**src/rtl/wrapping_fifo_sync_mc.sv**
```systemverilog
// Single-clock show-ahead FIFO with runtime wrap/block overflow policy, synchronous
// flush, programmable watermarks and sticky overflow / saturating drop statistics.
module wrapping_fifo_sync_mc #(
  parameter  int DEPTH     = 16,
  parameter  int WIDTH     = 8,
  parameter  int DROP_W    = 8,
  localparam int ADDR_SIZE = $clog2(DEPTH)
) (
  input  logic                 clk_i,
  input  logic                 rst_ni,
  input  logic                 wr_i,
  input  logic                 rd_i,
  input  logic [WIDTH-1:0]     data_i,
  output logic [WIDTH-1:0]     data_o,
  input  logic                 mode_i,
  input  logic                 flush_i,
  input  logic [ADDR_SIZE:0]   af_thresh_i,
  input  logic [ADDR_SIZE:0]   ae_thresh_i,
  input  logic                 clr_stat_i,
  output logic                 empty_o,
  output logic                 full_o,
  output logic                 almost_full_o,
  output logic                 almost_empty_o,
  output logic [ADDR_SIZE:0]   count_o,
  output logic                 overflow_o,
  output logic [DROP_W-1:0]    drop_count_o,
  output logic [ADDR_SIZE:0]   read_ptr_f,
  output logic [ADDR_SIZE:0]   write_ptr_f
);

  localparam int PW = ADDR_SIZE + 1;

  logic [WIDTH-1:0]  mem_q [DEPTH];
  logic [PW-1:0]     rptr_q, rptr_d;
  logic [PW-1:0]     wptr_q, wptr_d;
  logic [PW-1:0]     count_q, count_d;
  logic              ovf_q, ovf_d;
  logic [DROP_W-1:0] drop_q, drop_d;
  logic              do_wr;
  logic              drop_evt;

  function automatic logic [DROP_W-1:0] sat_inc(input logic [DROP_W-1:0] v);
    if (&v) return v;
    return v + 1'b1;
  endfunction

  assign empty_o        = (count_q == '0);
  assign full_o         = (count_q == PW'(DEPTH));
  assign almost_full_o  = (count_q >= af_thresh_i);
  assign almost_empty_o = (count_q <= ae_thresh_i);
  assign count_o        = count_q;
  assign overflow_o     = ovf_q;
  assign drop_count_o   = drop_q;
  assign read_ptr_f     = rptr_q;
  assign write_ptr_f    = wptr_q;
  assign data_o         = mem_q[rptr_q[ADDR_SIZE-1:0]];

  always_comb begin
    rptr_d   = rptr_q;
    wptr_d   = wptr_q;
    do_wr    = 1'b0;
    drop_evt = 1'b0;
    if (flush_i) begin
      rptr_d = '0;
      wptr_d = '0;
    end else begin
      if (rd_i && !empty_o) rptr_d = rptr_q + 1'b1;
      if (wr_i) begin
        // A simultaneous read frees the slot, so a full FIFO still accepts the write.
        if (!full_o || rd_i) begin
          do_wr  = 1'b1;
          wptr_d = wptr_q + 1'b1;
        end else begin
          drop_evt = 1'b1;
          if (!mode_i) begin
            do_wr  = 1'b1;
            wptr_d = wptr_q + 1'b1;
            rptr_d = rptr_q + 1'b1;
          end
        end
      end
    end
    count_d = wptr_d - rptr_d;
  end

  always_comb begin
    ovf_d  = ovf_q;
    drop_d = drop_q;
    // A drop in the same cycle as a clear is still recorded, starting from zero.
    if (drop_evt) begin
      ovf_d  = 1'b1;
      drop_d = clr_stat_i ? DROP_W'(1) : sat_inc(drop_q);
    end else if (clr_stat_i) begin
      ovf_d  = 1'b0;
      drop_d = '0;
    end
  end

  always_ff @(posedge clk_i or negedge rst_ni) begin
    if (!rst_ni) begin
      rptr_q  <= '0;
      wptr_q  <= '0;
      count_q <= '0;
      ovf_q   <= 1'b0;
      drop_q  <= '0;
    end else begin
      rptr_q  <= rptr_d;
      wptr_q  <= wptr_d;
      count_q <= count_d;
      ovf_q   <= ovf_d;
      drop_q  <= drop_d;
    end
  end

  always_ff @(posedge clk_i) begin
    if (do_wr) mem_q[wptr_q[ADDR_SIZE-1:0]] <= data_i;
  end

  a_count_bound: assert property (@(posedge clk_i) disable iff (!rst_ni)
    count_q <= PW'(DEPTH));
  a_not_empty_full: assert property (@(posedge clk_i) disable iff (!rst_ni)
    !(empty_o && full_o));
  a_count_ptrs: assert property (@(posedge clk_i) disable iff (!rst_ni)
    count_q == PW'(wptr_q - rptr_q));

endmodule

```
**config.mk**
```make
export PLATFORM = asap7
export DESIGN_NAME = wrapping_fifo_sync_mc
export DESIGN_NICKNAME = d
export VERILOG_FILES = /design/src/rtl/wrapping_fifo_sync_mc.sv
export SDC_FILE = /design/constraint.sdc
export NUM_CORES = 1
export LEC_CHECK = 0
export BUFFER_PORTS_ARGS = -buffer_cell BUFx2_ASAP7_75t_R
export CAP_MARGIN = 20
export CORE_ASPECT_RATIO = 1.2
export CORE_MARGIN = 1.2
export CORE_UTILIZATION = 45
export CORNER = BC
export DETAILED_ROUTE_END_ITERATION = 8
export PLACE_DENSITY_LB_ADDON = 0.2
export SETUP_SLACK_MARGIN = 15.0
export SYNTH_ARGS = -nofsm -noshare
export SYNTH_HDL_FRONTEND = slang
export SYNTH_SLANG_ARGS = --single-unit
```
**constraint.sdc**
```tcl
# times in ps, capacitances in fF
create_clock -name clk_i -period 325 [get_ports clk_i]
set_clock_uncertainty 15 [all_clocks]
set_input_delay 32.5 -clock clk_i [delete_from_list [all_inputs] [get_ports clk_i]]
set_output_delay 32.5 -clock clk_i [all_outputs]
set_load 5 [all_outputs]
```
Word-level counts from Yosys, hierarchy flattened
Memory sizes are Yosys's and may differ from the RTL's.
Cells that the tools add are included.
{"block": "op_classes", "add_sub_neg": 4, "magnitude_cmp": 2, "reduce_logical": 8, "muxes": 26, "n_eq_ne": 2}
{"operator": "$mux 5", "count": 9}
{"operator": "$mux 8", "count": 4}
{"operator": "$mux 1", "count": 13}
{"operator": "$add 5x1->5 const B", "count": 2}
{"operator": "$add 8x1->8 const B", "count": 1}
{"operator": "$reduce_and 8->1", "count": 1}
{"operator": "$eq 5x5->1 const B", "count": 1}
{"operator": "$ge 5x5->1", "count": 1}
{"operator": "$le 5x5->1", "count": 1}
{"operator": "$logic_not 5->1", "count": 1}
{"operator": "$sub 5x5->5", "count": 1}
{"operator": "$ne 3x3->1 const B", "count": 1}
{"operator": "$logic_not 1->1", "count": 2}
{"operator": "$reduce_and 2->1", "count": 1}
{"operator": "$reduce_bool 2->1", "count": 1}
{"operator": "$logic_and 1x1->1", "count": 1}
{"operator": "$logic_or 1x1->1", "count": 1}
{"block": "word_totals", "mem_count": 1, "reg_bits": 24, "out_inout_bits": 36, "input_bits": 25, "ram_bits": 128, "word_cells": 48}
{"memory": "mem_q", "depth": 16, "word_bits": 8, "read_ports": 1, "rd_clocked_by_memory_dff": 0, "wr": 1, "line_no": "33", "rtl": "logic [WIDTH-1:0] mem_q [DEPTH];"}

Longest topological paths before layout
Gate-level depths: netlist (run 1).
{"block": "depth", "depth_word": 10, "depth_mapped": 11, "mapped_depth_nobuf": 10}

Worst setup path after synthesis (run 1)
No wires, ideal clock.
{"block": "synth_timing", "kind": "reg-to-reg", "start": "register count_q[3], in the netlist count_o[3]", "end": "register count_q[4], in the netlist count_o[4]", "setup_time_ps": 14.7, "path_stages_with_launch": 11, "slack_ps": 4.7, "arrival_time_ps": 290.6, "period_less_slack_ps": 320.3, "n_path_buf": 0, "cell_sequence": "DFFASRHQNx1 > AND4x2 > AND4x2 > OR2x6 > XNOR2x2 > AND3x1 > FAx1 > AO31x2 > AO22x1 > MAJx2 > XNOR2x2"}
{"block": "synth_between", "elab_chain_cells": 9}
{"item": "start: declaration", "line_no": "36", "rtl": "logic [PW-1:0] count_q, count_d;"}
{"item": "start signal: assignment", "line_no": "109", "rtl": "count_q <= count_d;"}
{"item": "$logic_not 5->1", "line_no": "47", "rtl": "assign empty_o = (count_q == '0);"}
{"item": "$logic_not 1->1", "line_no": "67", "rtl": "if (rd_i && !empty_o) rptr_d = rptr_q + 1'b1;"}
{"item": "$logic_and 1x1->1", "line_no": "67"}
{"item": "$mux 5", "line_no": "67"}
{"item": "$mux 5", "line_no": "75", "rtl": "if (!mode_i) begin"}
{"item": "$mux 5", "line_no": "70", "rtl": "if (!full_o || rd_i) begin"}
{"item": "$mux 5", "line_no": "68", "rtl": "if (wr_i) begin"}
{"item": "$mux 5", "line_no": "63", "rtl": "if (flush_i) begin"}
{"item": "$sub 5x5->5 *", "line_no": "83", "rtl": "count_d = wptr_d - rptr_d;"}
{"item": "net count_d[4]", "line_no": "36"}
Mark *: on every way through the listed nets, which the timed path passes. The rest lies on a longest branch.
A chain may end at the register's enable or synchronous reset.

Worst setup path after layout (run 1)
{"block": "layout_timing", "start": "register rptr_q[0], in the netlist read_ptr_f[0]", "end": "output port data_o[4]"}
{"block": "layout_between", "elab_chain_cells": 1}
{"item": "start: declaration", "line_no": "34", "rtl": "logic [PW-1:0] rptr_q, rptr_d;"}
{"item": "start signal: assignment", "line_no": "107", "rtl": "rptr_q <= rptr_d;"}
{"item": "$mem_v2 16x8"}
{"item": "end: declaration", "line_no": "14", "rtl": "output logic [WIDTH-1:0] data_o,"}
No other way between the ends.

==> metrics.yaml, run 1 <==
logic_synthesis:
  postSynthCellCount: 865
  ys_seq_area_frac: 0.412
  synth_adder_area_share: 0.0129
  synth-xor-area-share: 0.0157
  synth_area_leader_cell: "DFFHQNx1"
  synth-simple-area-share: 0.224
  synthFlopType: "DFFHQNx1"
  synth_compound_area_frac: 0.230
  synth_warnings: 1
  synth_comb_area_leader: "compound AO/OA/AOI/OAI gates"
  yosysTopAreaCellShare: 0.331
  avgSynthCellArea_sq_um: 0.130
  synth_area_leaders: "DFFHQNx1, NAND2x1, OA21x2, DFFASRHQNx1, OA211x2"
  synth_seq_cells: 152
  yosysMostFrequentCell: "NAND2x1"
  synth_commonest_cells: "NAND2x1, OA21x2, DFFHQNx1"
  synthArstFlopShare: 0.158
  synthesis.area_sq_um: 113
  ys_types: 38
drt:
  wl_microns: 2360
  wl_per_cell_microns: 2.15
  dr.pass1.iters: 4
  viasPerCell: 6.92
  vias: 7590
  drtIter0Drc: 138
  drc: 0
  ant_nets: 0
pwr:
  p_leak_uw: 0.0851
  total_power_uw: 2730
  vdd_drop_max_mv: 6.91
  power-per-cell-area_mw_per_mm2: 21500
worst_setup_path:
  rrSetupSlack_ps: 19
  cp_max_fo: 10
  slowest_stage: "DFFASRHQNx1"
  r2r-start: "count_o[0]"
  crit_type: "register to output port"
  arrival_ps: 265
  cp_cell_sequence: "BUFx6f, BUFx8, NAND2x1, OA211x2, OR3x1, AND3x1, AO21x1, BUFx2"
  rr_endpoint: "count_o[4]"
  cp-end-kind: "output port"
  critPathRequiredTime_ps: 278
  slowest_delay_ps: 46
  reg2reg_depth: 10
  crit_path_start_kind: "register"
timing:
  postLayoutSetupSlackWorst_ps: 12.7
  whs_ps: 1.57
  fin_tns_setup_ps: 0
  finalHoldViolations: 0
  slew_viol_final: 0
  tightestPinTransition_ps: 114
  setup_viol: 0
  timing.final.crit_share: 0.961
  rsz0062_at_grt: "yes"
  min_period_ps: 312
  slew_headroom: 0.643
  max_freq_mhz: 3200
finish:
  nNetsFinal: 985
  layout-drive-gt1-share: 0.420
  multi_input_area_sq_um: 54.5
  area_growth_pct: 12.7
  diodes: 0
  seq_area_sq_um: 46.4
  n_fill_cell: 1310
  final_cell_count_no_fill: 1097
clocking:
  path_clk_slew_ps: 13
  htree_num_levels: 4
  clock_path_buffers: 2
  numCtsBuffers: 17
  tritoncts: "built"
  clk_latency_ps: 62
  cts_sinks: 152
  cts-root-buf: "BUFx4"
grt:
  grt_max_degree: 25
  grt_pass1_vias: 6782
  grt_pass1_wl_microns: 3580
  grt_remaining_overflow: 0
  grt_use_total: 0.0862
floorplanning:
  dieArea_sq_um: 332
  die_y_microns: 19.7
  ios: 61
  fp.dieW_microns: 16.8
  rows: 63
  initial_core_util: 0.461
  core_sq_um: 244
placement:
  port_buffers: 60
  dp.cells: 1022
  gp_congestion: 0.547
  place_hpwl_microns: 1420
  dp_slack_ps: 13.1
worst_hold_path:
  min_path_cells: 3
  hold_class: "input port to register"
  hold_end: "mem_q[8][6]"
  min_from: "data_i[6]"
job:
  max_cap_violations: 0
status:
  status: "finished clean"
[power by group]
group	internal (uW)	total, uW	switching [uW]
sequential	812	886	74.1
combinational	628	1140	517
clock	430	704	273
[worst max path at each step]
| stage | slack, ps | depth (start not counted) | to | from |
|---|---|---|---|---|
| 3_5_place_dp | 13 | 10 | count_o[4] | count_o[0] |
| 6_report | 13 | 8 | data_o[4] | read_ptr_f[0] |
| 5_1_grt | 3 | 8 | data_o[3] | read_ptr_f[1] |
| 4_1_cts | 15 | 8 | data_o[3] | read_ptr_f[0] |
| 3_3_place_gp | 15 | 10 | count_o[4] | count_o[0] |
| 2_1_floorplan | 5 | 10 | count_o[4] | count_o[3] |
[layout by cell type, fill, tap and decap left out, types with 11 or more instances in the layout]
master / n
OR2x2: 18
OA21x2: 141
OR3x1: 30
NAND2x1: 192
DFFHQNx1: 128
OAI21x1: 11
BUFx2: 81
AO21x1: 29
DFFASRHQNx1: 24
AND3x1: 15
TIEHIx1: 24
BUFx10: 18
OA211x2: 58
BUFx3: 26
INVx1: 88
XNOR2x2: 11
[critical path: cells and delay by family (launching register included)]
family                 cells  cell delay [ps]
buffers and inverters      3               67
DFF                        1               46
and+or+nand+nor            3               43
AOI/OAI and AO/OA          2               43
[registers in the layout (all words and copies together) (netlist names)]
register      flops
count_o           5
drop_count_o      8
mem_q           128
overflow_o        1
read_ptr_f        5
write_ptr_f       5
[layout make-up]
type,count,area share
Multi-Input combinational cell,550,0.429
Sequential cell,152,0.366
Timing Repair Buffer,121,0.0932
Clock buffer,27,0.0396
Inverter,92,0.0325
Tap cell,126,0.0289
Tie cell,24,0.00827
Clock inverter,5,0.00287
[logic make-up (layout without fill, tap and decap cells)]
kind of cell               after synthesis  in the layout
and+or+nand+nor                        283            283
AOI/OAI and AO/OA                      246            246
buffers and inverters                  162            245
DFF                                    152            152
xor gates and xnor gates                11             11
adders and majority gates               10             10
other                                    1             24
[through the flow]
step	cell area, sq um	util
finish	127	0.520
floorplan	114	-
global placement	116	0.475
detailed placement	116	0.475
global route	127	0.520
CTS	126	0.516
[per-layer routing]
metal	GRT usage	wire length, microns	share of wire	vias to the layer above
M6	0	0	0	0
M5	0.0196	49	0.021	0
M2	0.204	951	0.40	4231
M1	-	-	-	2993
M7	0	0	0	-
M3	0.173	1140	0.48	330
M4	0.0219	214	0.091	36
[timing repair]
action	in CTS	in global routing
gates resized for setup	15	4
hold buffers	23	0
pin swaps	2	10
setup endpoints to repair	9	9
setup buffers	9	3
gates cloned	6	2
endpoints found under the hold margin	167	0
(Power assumes the default switching activity.)
==> inputs of run 2 (changes only) <==
--- a/config.mk
+++ b/config.mk
@@ -6,12 +6,13 @@
 export NUM_CORES = 1
 export LEC_CHECK = 0
 export BUFFER_PORTS_ARGS = -buffer_cell BUFx2_ASAP7_75t_R
-export CAP_MARGIN = 20
+export CAP_MARGIN = 5
 export CORE_ASPECT_RATIO = 1.2
 export CORE_MARGIN = 1.2
 export CORE_UTILIZATION = 45
 export CORNER = BC
 export DETAILED_ROUTE_END_ITERATION = 8
+export GPL_TIMING_DRIVEN = 0
 export PLACE_DENSITY_LB_ADDON = 0.2
 export SETUP_SLACK_MARGIN = 15.0
 export SYNTH_ARGS = -nofsm -noshare
==> run 2 against run 1 <==
Cell count increased by 5.2%; non-clock buffer count increased by 58; hold slack improved by 1.7 ps; first-iteration DRC count increased by 8.7%; routed wire length increased by 6.9%; clock-buffer cell count decreased by 4; sequential power about the same; largest cell class unchanged; utilization increased by 2.6 points; critical path depth increased by 3.
==> metrics.yaml, run 2 (synthesis gave the netlist of run 1 again) <==
drt:
  wl_per_cell_microns: 2.18  # +1.6%
  drt-m2-wl_microns: 1030  # +8.5%
  wl_microns: 2520  # +6.9%
  drc: 0  # unchanged
  drtIter0Drc: 150  # +8.7%
  route.m3.wl_microns: 1250  # +9.6%
  wl_m4_microns: 183  # -14%
  dr.pass1.iters: 4  # unchanged
  viasPerCell: 6.95  # +0.38%
  vias: 8015  # +5.6%
  ant_nets: 0  # unchanged
grt:
  grt_use_total: 0.0931  # +0.00697
  grt_pass1_wl_microns: 3850  # +7.5%
  grt_remaining_overflow: 0  # unchanged
  grt_pass1_vias: 7307  # +7.7%
  grt_max_degree: 25  # unchanged
clocking:
  tritoncts: "built"
  clock_path_buffers: 2  # unchanged
  numCtsBuffers: 17  # unchanged
  cts-root-buf: "BUFx4"
  path_clk_slew_ps: 14  # about the same
  htree_num_levels: 4  # unchanged
  cts_sinks: 152  # unchanged
  clk_latency_ps: 64  # about the same
worst_setup_path:
  cp_max_fo: 4  # -6
  critPathRequiredTime_ps: 358  # +80 ps
  cp_cell_sequence: "AND4x2, BUFx6f, AND4x2, BUFx3, OA21x2, NOR3x1, FAx1, AO31x2, AO22x2, MAJx2, XNOR2x2"
  crit_type: "register to register"
  rrSetupSlack_ps: 4  # -15 ps
  cp-end-kind: "register"
  crit_path_frequent_cell: "AND4x2"
  crit_path_start_kind: "register"
  slowest_stage: "DFFASRHQNx1"
  arrival_ps: 354  # +89 ps
  slowest_delay_ps: 51  # +5 ps
worst_hold_path:
  hold_class: "input port to register"
finish:
  area_growth_pct: 18.4
  post-route-util: 0.546  # +0.0261
  layout-drive-gt1-share: 0.452  # +0.0321
  nNetsFinal: 1043  # +5.9%
  final_cell_mix: "NAND2x1, OA21x2, DFFHQNx1"
  final_common_cell: "NAND2x1"
  largest_reg_flops: 128  # unchanged
  diodes: 0  # unchanged
pwr:
  power-per-cell-area_mw_per_mm2: 21000  # -2.4%
  clockPowerShare: 0.274  # +0.017
  power.share.combinational: 0.410  # -0.009
  power_frac_seq: 0.316  # -0.008
  switching_power_uw: 900  # +4.1%
  vdd_drop_max_mv: 6.05  # -12%
  intPower_uw: 1900  # +1.7%
  p_leak_uw: 0.0953  # +12%
  netSwitchingFraction: 0.321  # +0.00506
  total_power_uw: 2800  # +2.5%
placement:
  port_buffers: 59  # -1.7%
  dp_slack_ps: -11.8  # -24.9 ps
  place_hpwl_microns: 1770  # +25%
  gp_congestion: 0.613  # +12%
timing:
  slew_viol_final: 0  # unchanged
  timing.final.crit_share: 0.987  # +0.0257
  min_period_ps: 321  # +8.35 ps
  rsz0062_at_grt: "yes"
  finalHoldViolations: 0  # unchanged
  max_freq_mhz: 3120  # -2.6%
  setup_viol: 0  # unchanged
  tightestPinTransition_ps: 81.0  # -33.3 ps
  slew_headroom: 0.747  # +0.104
  postLayoutSetupSlackWorst_ps: 4.34  # -8.35 ps
  whs_ps: 3.24  # +1.67 ps
floorplanning:
  ios: 61  # unchanged
  dieArea_sq_um: 332  # unchanged
  initial_core_util: 0.461  # unchanged
  rows: 63  # unchanged
  fp.dieW_microns: 16.8  # unchanged
  die_y_microns: 19.7  # unchanged
  core_sq_um: 244  # unchanged
job:
  max_cap_violations: 0  # unchanged
status:
  status: "finished clean"
run 2: final cells by class:
type | count | area [sq um]
buffer | 69 | 9.07
multi-input combinational | 550 | 54.5
tie | 24 | 1.05
timing repair buffer | 110 | 8.60
fill | 1385 | 111
tap | 126 | 3.67
inverter | 92 | 4.17
sequential | 152 | 46.4
clock buffer | 23 | 5.26
clock inverter | 8 | 0.627
run 2: power by group through the flow:
stage	Combinational, uW	Clock [uW]	Sequential [uW]
finish	1150	767	886
global route	1190	791	892
CTS	1140	772	887
detailed placement	980	0	911
global placement	978	0	911
floorplan	811	0	904
run 2: layer usage:
metal,vias up,share of wire,global-route usage
M1,3108,-,-
M2,4471,0.41,0.215
M3,389,0.50,0.192
M4,47,0.073,0.0216
M5,0,0.021,0.0223
M6,0,0,0
M7,-,0,0
run 2: what timing repair did:
item / 4_1_cts / 5_1_grt
pin swaps: 17 / 9
endpoints found under the setup margin: 10 / 10
hold buffers: 32 / 0
setup buffers: 11 / 5
cloned: 3 / 0
resized for setup: 58 / 2
endpoints found under the hold margin: 91 / 0
run 2: final timing paths:
| path | startpoint | endpoint | cells after the start |
|---|---|---|---|
| max in group asynchronous | rst_ni | write_ptr_f[2] | 5 |
| worst min register to register | drop_count_o[6] | drop_count_o[6] | 1 |
| worst max-delay path | count_o[2] | count_o[4] | 11 |
| worst min-delay path | data_i[7] | mem_q[2][7] | 4 |
| min in group asynchronous | rst_ni | drop_count_o[5] | 5 |
| worst max register to register | count_o[2] | count_o[4] | 11 |
run 2: worst max-delay path, delay by kind of cell, from the launching register on:
kind                       cells  cell delay (ps)
and+or+nand+nor                3               74
AOI/OAI and AO/OA              3               62
adders and majority gates      2               53
DFF                            1               51
buffers and inverters          2               29
xor gates and xnor gates       1               20
run 2: per-stage QoR:
step / std cells / TNS, ps / instance area [sq um]
5_1_grt: 1154 / -1.24 / 133
3_5_place_dp: 1073 / -15.1 / 122
4_1_cts: 1149 / 0 / 133
3_3_place_gp: 1073 / -12.2 / 122
2_1_floorplan: 888 / 0 / 114
6_report: 1154 / 0 / 133
==> inputs of run 3 (changes only) <==
==> constraint.sdc (replaced) <==
# times in ps, capacitances in fF
create_clock -name clk_i -period 260 [get_ports clk_i]
set_clock_uncertainty 15 [all_clocks]
set_input_delay 26 -clock clk_i [delete_from_list [all_inputs] [get_ports clk_i]]
set_output_delay 26 -clock clk_i [all_outputs]
set_load 5 [all_outputs]
==> run 3 against run 2 <==
Die area stayed put; the flow now finishes with violations (setup timing); flip-flop and latch count stayed put; routed wire length is 6.9% higher; hold slack better by 0.13 ps; highest routed layer unchanged.
==> metrics.yaml, run 3 (synthesis gave the netlist of run 1 again) <==
grt:
  grt_max_degree: 25  # unchanged
  grt_pass1_vias: 7429  # +1.7%
  grt_use_total: 0.0978  # +0.00466
  grt_pass1_wl_microns: 4010  # +4.2%
  grt_remaining_overflow: 0  # unchanged
timing:
  timing.final.crit_share: 1.19
  slew_headroom: 0.747  # about the same
  max_freq_mhz: 3230
  tightestPinTransition_ps: 81.1  # +0.0766 ps
  rsz0062_at_grt: "yes"
  finalHoldViolations: 0  # unchanged
  postLayoutSetupSlackWorst_ps: -49.7  # -54.1 ps
  fin_tns_setup_ps: -562  # -562 ps
  min_period_ps: 310
  setup_viol: 14  # +14
  slew_viol_final: 0  # unchanged
drt:
  vias: 8282  # +3.3%
  wl_microns: 2690  # +6.9%
  viasPerCell: 6.82  # -1.9%
  drc: 0  # unchanged
  ant_nets: 0  # unchanged
  drtIter0Drc: 119  # -21%
  dr.pass1.iters: 4  # unchanged
  wl_per_cell_microns: 2.22  # +1.5%
clocking:
  htree_num_levels: 4  # unchanged
  clk_latency_ps: 64  # about the same
  clock_path_buffers: 2  # unchanged
  tritoncts: "built"
  cts_sinks: 152  # unchanged
  path_clk_slew_ps: 15  # about the same
  numCtsBuffers: 17  # unchanged
  cts-root-buf: "BUFx4"
finish:
  nNetsFinal: 1103  # +5.8%
  area_growth_pct: 29.8
  final_cell_mix: "OA21x2, DFFHQNx1, NAND2x1"
  layout-drive-gt1-share: 0.556  # +0.103
  post-route-util: 0.599  # +0.0529
  final_common_cell: "OA21x2"
  n_fill_cell: 1290  # -6.9%
  largest_reg_flops: 128  # unchanged
  diodes: 0  # unchanged
status:
  violations: "setup timing"
  status: "finished, violations left"
worst_setup_path:
  worstSetupStartpoint: "read_ptr_f[0]"
  slowest_stage: "DFFASRHQNx1"
  crit_family: "compound AO/OA/AOI/OAI gates"
  cp_cell_sequence: "BUFx6f, BUFx3, NAND2x1, OA211x2, OA21x2, AO21x1, AO21x1, BUFx3"
  critPathRequiredTime_ps: 219  # -139 ps
  r2r-start: "count_o[0]"
  cp_max_fo: 10  # +6
  cp-end-kind: "output port"
  slowest_delay_ps: 43  # -8 ps
  crit_type: "register to output port"
  arrival_ps: 269  # -85 ps
  crit_path_start_kind: "register"
  crit_buf_inv: 3  # +1
floorplanning:
  fp.dieW_microns: 16.8  # unchanged
  rows: 63  # unchanged
  dieArea_sq_um: 332  # unchanged
  core_sq_um: 244  # unchanged
  ios: 61  # unchanged
  initial_core_util: 0.461  # unchanged
  die_y_microns: 19.7  # unchanged
worst_hold_path:
  hold_class: "input port to async pin"
placement:
  place_hpwl_microns: 1790  # +1.5%
  gp_congestion: 0.599  # -2.3%
  port_buffers: 59  # unchanged
pwr:
  total_power_uw: 3420  # +22%
  p_leak_uw: 0.118  # +24%
  power-per-cell-area_mw_per_mm2: 23400  # +11%
  vdd_drop_max_mv: 7.97  # +32%
job:
  max_cap_violations: 0  # unchanged
[run 3: changes by cell type in the layout (fill, tap and decap cells not counted), moves of 3 or more]
| cell | delta |
|---|---|
| BUFx6f | +36 |
| INVx4 | +3 |
| BUFx24 | -3 |
| BUFx3 | +12 |
| BUFx12f | +9 |
| BUFx4 | +3 |
| NAND2x2 | +74 |
| NAND2x1 | -74 |
[run 3: per-stage QoR]
step / cells / area [sq um] / hold WS (ps) / setup slack [ps]
6_report: 1215 / 146 / 3.37 / -49.7
5_1_grt: 1215 / 146 / 1.40 / -58.4
4_1_cts: 1187 / 138 / 1.58 / -46.7
3_5_place_dp: 1073 / 124 / 23.9 / -77.0
3_3_place_gp: 1073 / 124 / 24.0 / -77.0
2_1_floorplan: 888 / 116 / -5.90 / -60.2
[run 3: what timing repair did]
action	4_1_cts	5_1_grt
hold endpoints to repair	121	0
endpoints found under the setup margin	148	136
setup buffers	34	28
resized for setup	67	94
pin swaps	26	23
hold buffers	39	0
gates cloned	9	0
[run 3: final cells by class]
| type | instances | area, sq um | area share |
|---|---|---|---|
| clock buffer | 19 | 3.67 | 0.0251 |
| timing repair buffer | 169 | 16.9 | 0.115 |
| inverter | 92 | 4.18 | 0.0286 |
| tap | 126 | 3.67 | 0.0251 |
| buffer | 70 | 9.83 | 0.0672 |
| sequential | 152 | 46.4 | 0.317 |
| tie | 24 | 1.05 | 0.00718 |
| clock inverter | 13 | 1.37 | 0.00937 |
| multi-input combinational | 550 | 59.2 | 0.405 |
[run 3: power by group]
part / switching [uW] / internal [uW]
combinational: 687 / 798
sequential: 116 / 1010
clock: 382 / 425
[run 3: final timing paths]
path / to / slack [ps] / depth (start not counted)
max: data_o[7] / -50 / 8
min: drop_count_o[2] / 3 / 5
max reg2reg: count_o[3] / -48 / 10
min reg2reg: drop_count_o[6] / 27 / 1
max in group asynchronous: write_ptr_f[2] / 201 / 5
min in group clk_i: drop_count_o[7] / 5 / 6
[run 3: worst reg2reg max path: cells and delay by family (launching register included)]
kind / cells / stage delay [ps]
buf+inv: 1 / 22
flops: 1 / 45
simple gates: 4 / 100
fa+ha+maj: 2 / 39
xor+xnor: 3 / 71
[run 3: routing by layer]
| metal | wire length [microns] | part of all wire | global-route usage |
|---|---|---|---|
| M2 | 1020 | 0.38 | 0.221 |
| M3 | 1410 | 0.52 | 0.209 |
| M4 | 215 | 0.080 | 0.0205 |
| M5 | 46 | 0.017 | 0.0222 |
| M6 | 0 | 0 | 0 |
| M7 | 0 | 0 | 0 |
